===== src/rtl/fc_pkg.sv =====
// Shared constants and state type for the fully-connected dense layer.
// Build option: define FC_RELU_EN to clamp negative neuron results to zero.
package fc_pkg;

  localparam int DATA_W = 20;
  localparam int FRAC_W = 16;
  localparam int ACC_W  = 52;
  localparam int PROD_W = 2 * DATA_W;
  localparam int FA_W   = 12;

  localparam logic [DATA_W-1:0] SAT_MAX = 20'h7FFFF;
  localparam logic [DATA_W-1:0] SAT_MIN = 20'h80000;

  typedef enum logic [2:0] {
    IDLE,
    BIAS,
    MAC,
    DRAIN,
    ROUND,
    WRITE,
    FIN
  } fc_state_t;

endpackage


===== src/rtl/fc_mac_pipe.sv =====
// Multiply-accumulate datapath: one registered signed product stage followed
// by the accumulator. The accumulator is seeded with the bias (scaled to the
// product's fixed-point position) and then sums every valid product.
module fc_mac_pipe
  import fc_pkg::*;
(
  input  logic              clk,
  input  logic              reset,
  input  logic              clear,
  input  logic              load_bias,
  input  logic [DATA_W-1:0] bias,
  input  logic              mac_en,
  input  logic [DATA_W-1:0] a,
  input  logic [DATA_W-1:0] b,
  output logic [ACC_W-1:0]  acc
);

  logic signed [PROD_W-1:0] prod_reg;
  logic                     prod_v_reg;
  logic        [ACC_W-1:0]  acc_reg;
  logic        [ACC_W-1:0]  bias_ext;
  logic        [ACC_W-1:0]  prod_ext;

  // Bias is Q4.16; products are Q8.32, so shift the bias up by FRAC_W.
  assign bias_ext = {{(ACC_W-DATA_W-FRAC_W){bias[DATA_W-1]}}, bias, {FRAC_W{1'b0}}};
  assign prod_ext = {{(ACC_W-PROD_W){prod_reg[PROD_W-1]}}, prod_reg};
  assign acc      = acc_reg;

  // Product register and accumulator; bias load takes priority over accumulation.
  always_ff @(posedge clk or posedge reset) begin
    if (reset) begin
      prod_reg   <= '0;
      prod_v_reg <= 1'b0;
      acc_reg    <= '0;
    end else if (clear) begin
      prod_reg   <= '0;
      prod_v_reg <= 1'b0;
      acc_reg    <= '0;
    end else begin
      prod_v_reg <= mac_en;
      if (mac_en)
        prod_reg <= $signed(a) * $signed(b);
      if (load_bias)
        acc_reg <= bias_ext;
      else if (prod_v_reg)
        acc_reg <= acc_reg + prod_ext;
    end
  end

endmodule


===== src/rtl/fc_dense_layer.sv =====
// Fully-connected layer: for each neuron n, seeds the accumulator with
// bias[n], streams N_IN feature/weight pairs through the MAC pipe, then
// rounds (half up) and saturates to Q4.16 and writes the result.
// Build option: define FC_RELU_EN to clamp negative results to zero;
// otherwise signed logits are written unchanged.
module fc_dense_layer
  import fc_pkg::*;
#(
  parameter int N_IN  = 2048,
  parameter int N_OUT = 10,
  parameter int WA    = $clog2(N_IN * N_OUT),
  parameter int OA    = (N_OUT > 1) ? $clog2(N_OUT) : 1
) (
  input  logic              clk,
  input  logic              reset,
  input  logic              start,
  output logic              busy,
  output logic              done,
  output logic              fm_rd,
  output logic [FA_W-1:0]   fm_addr,
  input  logic [DATA_W-1:0] fm_rdata,
  output logic              w_rd,
  output logic [WA-1:0]     w_addr,
  input  logic [DATA_W-1:0] w_rdata,
  output logic [OA-1:0]     b_addr,
  input  logic [DATA_W-1:0] b_rdata,
  output logic              o_wr,
  output logic [OA-1:0]     o_addr,
  output logic [DATA_W-1:0] o_wdata
);

  localparam int R_W = ACC_W - FRAC_W;
  localparam logic [FA_W-1:0]  I_LAST = FA_W'(N_IN - 1);
  localparam logic [OA-1:0]    N_LAST = OA'(N_OUT - 1);
  localparam logic [ACC_W-1:0] HALF   = ACC_W'(64'd1 << (FRAC_W - 1));

  fc_state_t         state_reg, state_next;
  logic [OA-1:0]     n_reg;
  logic [FA_W-1:0]   i_reg;
  logic [WA-1:0]     w_cnt_reg;
  logic              drain_reg;
  logic              bias_ld_reg;
  logic              mac_v_reg;
  logic [DATA_W-1:0] result_reg;

  logic [ACC_W-1:0]        acc;
  logic signed [ACC_W-1:0] rsum;
  logic signed [R_W-1:0]   rshift;
  logic [DATA_W-1:0]       rounded;

  fc_mac_pipe u_mac (
    .clk       (clk),
    .reset     (reset),
    .clear     (state_reg == IDLE),
    .load_bias (bias_ld_reg),
    .bias      (b_rdata),
    .mac_en    (mac_v_reg),
    .a         (fm_rdata),
    .b         (w_rdata),
    .acc       (acc)
  );

  // Round half up, then saturate the integer part to the Q4.16 range.
  always_comb begin
    rsum    = $signed(acc) + $signed(HALF);
    rshift  = R_W'(rsum >>> FRAC_W);
    rounded = rshift[DATA_W-1:0];
    if (!((rshift[R_W-1:DATA_W-1] == '0) || (rshift[R_W-1:DATA_W-1] == '1)))
      rounded = rshift[R_W-1] ? SAT_MIN : SAT_MAX;
`ifdef FC_RELU_EN
    if (rounded[DATA_W-1])
      rounded = '0;
`endif
  end

  // State register.
  always_ff @(posedge clk or posedge reset) begin
    if (reset)
      state_reg <= IDLE;
    else
      state_reg <= state_next;
  end

  // Next-state logic and all outputs decoded from the current state.
  always_comb begin
    state_next = state_reg;
    busy       = 1'b0;
    done       = 1'b0;
    fm_rd      = 1'b0;
    fm_addr    = '0;
    w_rd       = 1'b0;
    w_addr     = '0;
    b_addr     = n_reg;
    o_wr       = 1'b0;
    o_addr     = '0;
    o_wdata    = '0;
    case (state_reg)
      IDLE: begin
        if (start)
          state_next = BIAS;
      end
      BIAS: begin
        busy       = 1'b1;
        state_next = MAC;
      end
      MAC: begin
        busy    = 1'b1;
        fm_rd   = 1'b1;
        w_rd    = 1'b1;
        fm_addr = i_reg;
        w_addr  = w_cnt_reg;
        if (i_reg == I_LAST)
          state_next = DRAIN;
      end
      DRAIN: begin
        busy = 1'b1;
        if (drain_reg)
          state_next = ROUND;
      end
      ROUND: begin
        busy       = 1'b1;
        state_next = WRITE;
      end
      WRITE: begin
        busy       = 1'b1;
        o_wr       = 1'b1;
        o_addr     = n_reg;
        o_wdata    = result_reg;
        state_next = (n_reg == N_LAST) ? FIN : BIAS;
      end
      FIN: begin
        done       = 1'b1;
        state_next = IDLE;
      end
      default: state_next = IDLE;
    endcase
  end

  // Neuron/feature counters, weight address, pipeline valid flags, result.
  always_ff @(posedge clk or posedge reset) begin
    if (reset) begin
      n_reg       <= '0;
      i_reg       <= '0;
      w_cnt_reg   <= '0;
      drain_reg   <= 1'b0;
      bias_ld_reg <= 1'b0;
      mac_v_reg   <= 1'b0;
      result_reg  <= '0;
    end else begin
      bias_ld_reg <= (state_reg == BIAS);
      mac_v_reg   <= (state_reg == MAC);
      case (state_reg)
        IDLE: begin
          if (start) begin
            n_reg     <= '0;
            i_reg     <= '0;
            w_cnt_reg <= '0;
          end
        end
        BIAS: begin
          i_reg     <= '0;
          drain_reg <= 1'b0;
        end
        MAC: begin
          i_reg     <= (i_reg == I_LAST) ? '0 : i_reg + FA_W'(1);
          w_cnt_reg <= w_cnt_reg + WA'(1);
        end
        DRAIN: drain_reg <= ~drain_reg;
        ROUND: result_reg <= rounded;
        WRITE: begin
          if (n_reg != N_LAST)
            n_reg <= n_reg + OA'(1);
        end
        FIN: n_reg <= '0;
        default: ;
      endcase
    end
  end

endmodule

===== config.mk =====
export PLATFORM = ihp-sg13g2
export DESIGN_NAME = fc_dense_layer
export DESIGN_NICKNAME = d
export VERILOG_FILES = /design/src/rtl/fc_pkg.sv /design/src/rtl/fc_mac_pipe.sv /design/src/rtl/fc_dense_layer.sv
export SDC_FILE = /design/constraint.sdc
export NUM_CORES = 2
export LEC_CHECK = 0
export ABC_AREA = 1
export BUFFER_PORTS_ARGS = -buffer_cell sg13g2_buf_1
export CAP_MARGIN = 20
export CORE_MARGIN = 24
export CORE_UTILIZATION = 60
export CTS_BUF_LIST = sg13g2_buf_8
export CTS_CLUSTER_DIAMETER = 120
export DETAILED_ROUTE_END_ITERATION = 8
export GPL_ROUTABILITY_DRIVEN = 0
export PLACE_DENSITY = 0.75
export SYNTH_ARGS = -nofsm -noshare
export SYNTH_HDL_FRONTEND = slang
export SYNTH_SLANG_ARGS = --single-unit

===== constraint.sdc =====
create_clock -name clk -period 8.9 [get_ports clk]
set_input_delay 0.89 -clock clk [delete_from_list [all_inputs] [get_ports clk]]
set_output_delay 0.89 -clock clk [all_outputs]
set_load 0.1 [all_outputs]

==> summary.md <==
| Metric | Value |
|---|---|
| Outcome | finished, violations left |
| Failing checks | fanout limit |
| Worst skew pair latency | ~0.3 ns |
| CP max FO | 8 |
| Commonest cells post-synth | 790 x nand2_1, 507 x inv_1, 459 x nor2_1, 431 x xor2_1, 399 x xnor2_1 |
| Num CTS Buffers | 49 |
| Synth warnings | 1 |
| Main combinational cell family by area after synthesis | simple AND/OR/NAND/NOR gates |
| Post-synth top area cell | dfrbpq_1 |
| Min-delay worst type | reg -> reg |
| Cell depth of the worst flop-to-flop path | 48 |
| ANT cells | 0 |
| Row count | 74 |
| Max incr delay on CP | roughly 0.22 ns |
| Post-synthesis xor/xnor area fraction | 0.2486 |
| DRC viols | 0 |
| Global route overflow | 0 |
| Max-fanout violation count | 1 |
| Sequential share of the synthesized area | 0.1516 |
| Number of cells on the worst hold path | 2 |
| Crit path from | fm_rdata[3] |
| CP Class | in -> reg |
| Synth unique cells | 33 |
| Fraction of synthesized area in multiplexers | 0 |
| Max frequency | 189.5 MHz |
| Simple-gate share of the synthesized area | 0.3377 |
| Largest net degree at the start of global routing | 17 |
| CTS root buf | buf_8 |
| Avg Cell Area, Syn | 10.84 µm² |
| Final Hold Vio Count | 0 |
| CP Launch Type | input pin |
| First-pass GRT wire length | 147300 µm |
| Mapped Area | slightly below 50000 µm² |
| WP data arrival | roughly 5.5 ns |
| Yosys reg bits | 150 |
| Number of vias in the routed layout | ~26000 |
| Initial antenna violation count | 0 |
| Final min period | ~5.3 ns |
| Routed Antenna Nets | 0 |
| Top cell type's share of synthesized area | 0.1516 |
| Core area | 79490 µm² |
| Clk sinks | 150 |
| Vias in the first global route | between 20000 and 30000 |
| Fin crit share | 0.5931 |
| Synth-to-layout area growth | 2.115% |
| Gr usage total | 0.1046 |
| Fill count | 4664 |
| Clock transition at path regs | about 0.030 ns |
| Die height | ~330 µm |
| Setup crit end kind | flip-flop |
| FF-to-FF End | u_mac.acc[50]$_DFFE_PP0P_ |
| Compound-gate portion of the synthesized area | 0.1539 |
| RSZ-0062 raised after global routing | false |
| Main flop type after synthesis | dfrbpq_1 |
| CTS max path bufs | 3 |
| Share of layout cells above drive strength 1 | 0.04298 |
| # Taps | 0 |
| Hpwl dp | about 78000 µm |
| Width of the die | 332.2 µm |
| PostCTS Resize Cnt | 0 |
| Routed wire length | 89360 µm |
| First drt pass iteration count | 5 |
| Wire length per cell | approximately 19 µm |
| Nets | about 4700 |
| Setup violators final | 0 |
| Max Slew Vio Count | 0 |
| CP endpoint | u_mac.prod_reg[39]$_DFFE_PP0P_ |
| Post-CTS setup buffers | 0 |
| R2r startpoint | u_mac.acc[1]$_DFFE_PP0P_ |
| Layout Skew | between 0.006 and 0.007 ns |
| Critical Path RT | 9.09 ns |
| DIE AREA | roughly 110000 µm² |
| CTS HTree Levels | 5 |
| Port-buffer cells | about 120 |
| Most common cell in the synthesized netlist | nand2_1 |
| Synth area leaders | dfrbpq_1 15%, xor2_1 13%, xnor2_1 12%, nand2_1 12%, nor2_1 6.9% |
| Via-to-Cell Ratio | between 5 and 6 |
| Syn Inst Count | 4470 |
| Flop2flop setup slack | approximately 4.7 ns |
| Synthesized Nets | around 4500 |
| Worst Tran Pin Value | around 0.45 ns |
| Initial Util | 0.6097 |
| Most frequent CP cell | nand2_2 |
| CTS tree | built |
| Max reg flops | between 50 and 60 |
| Cts hold-fix bufs | 0 |
| Num ports | around 120 |
| Fin Setup TNS | 0 ns |
| Worst slew margin | 0.8214 |
| Maxcap violations | 0 |
| CP max-delay cell | buf_1 |
| Iteration-0 DRC Markers | 1259 |
==> through the flow <==
step	hold WS (ns)	area, µm²	setup slack [ns]	std cells	utilization
final	0.2746	49490	3.622	4630	0.6226
after floorplan	0.2487	48460	4.318	4470	-
after global placement	0.2591	48280	3.516	4571	0.6074
after detailed placement	0.2629	48280	3.353	4571	0.6074
after global routing	0.2962	49490	3.100	4630	0.6226
after CTS	0.2695	49490	3.673	4630	0.6226
==> cell usage in the layout, fill, tap and decap left out, types with 131 or more instances in the layout <==
cell type	count
nand2b_1	131
nand2_1	790
inv_1	517
nand3_1	167
xnor2_1	399
xor2_1	431
buf_1	296
nor2_1	459
a21oi_1	343
o21ai_1	218
a21o_1	141
dfrbpq_1	150
==> final cells by class <==
class,count,area (µm²),share of cell area
Multi-Input combinational cell,3598,35870,0.7249
Inverter,527,2908,0.05877
Clock inverter,10,54.43,0.001100
Clock buffer,49,1156,0.02335
Sequential cell,150,7348,0.1485
Timing Repair Buffer,296,2148,0.04341
==> per-layer routing <==
layer	vias to the layer above	wire, µm	part of all wire	track usage
Metal1	14310	-	-	-
Metal2	11150	47140	0.53	0.2595
Metal3	544	38720	0.43	0.1660
Metal4	2	3485	0.039	0.002636
Metal5	-	18	0.00020	0
==> critical path, delay by kind of cell <==
kind | cells | cell delay (ns)
xor gates and xnor gates | 11 | 1.75
buffers and inverters | 6 | 0.83
and+or+nand+nor | 32 | 2.03
==> worst min-delay path by stage <==
| stage | endpoint | slack (ns) | startpoint |
|---|---|---|---|
| final | i_reg[11]$_DFFE_PP0P_ | 0.27 | i_reg[11]$_DFFE_PP0P_ |
| after detailed placement | i_reg[11]$_DFFE_PP0P_ | 0.26 | i_reg[11]$_DFFE_PP0P_ |
| after global routing | i_reg[11]$_DFFE_PP0P_ | 0.30 | i_reg[11]$_DFFE_PP0P_ |
| after global placement | i_reg[11]$_DFFE_PP0P_ | 0.26 | i_reg[11]$_DFFE_PP0P_ |
| after CTS | i_reg[11]$_DFFE_PP0P_ | 0.27 | i_reg[11]$_DFFE_PP0P_ |
| after floorplan | i_reg[11]$_DFFE_PP0P_ | 0.25 | i_reg[11]$_DFFE_PP0P_ |
==> kinds of logic after synthesis <==
kind of cell	count (synthesis)
AO/OA/AOI/OAI	753
AND/OR/NAND/NOR	2015
buffers and inverters	722
XOR/XNOR	830
flip-flops	150
Power is not shown: default switching activity piles up to over one toggle a cycle in this logic, so the estimate is an artifact.
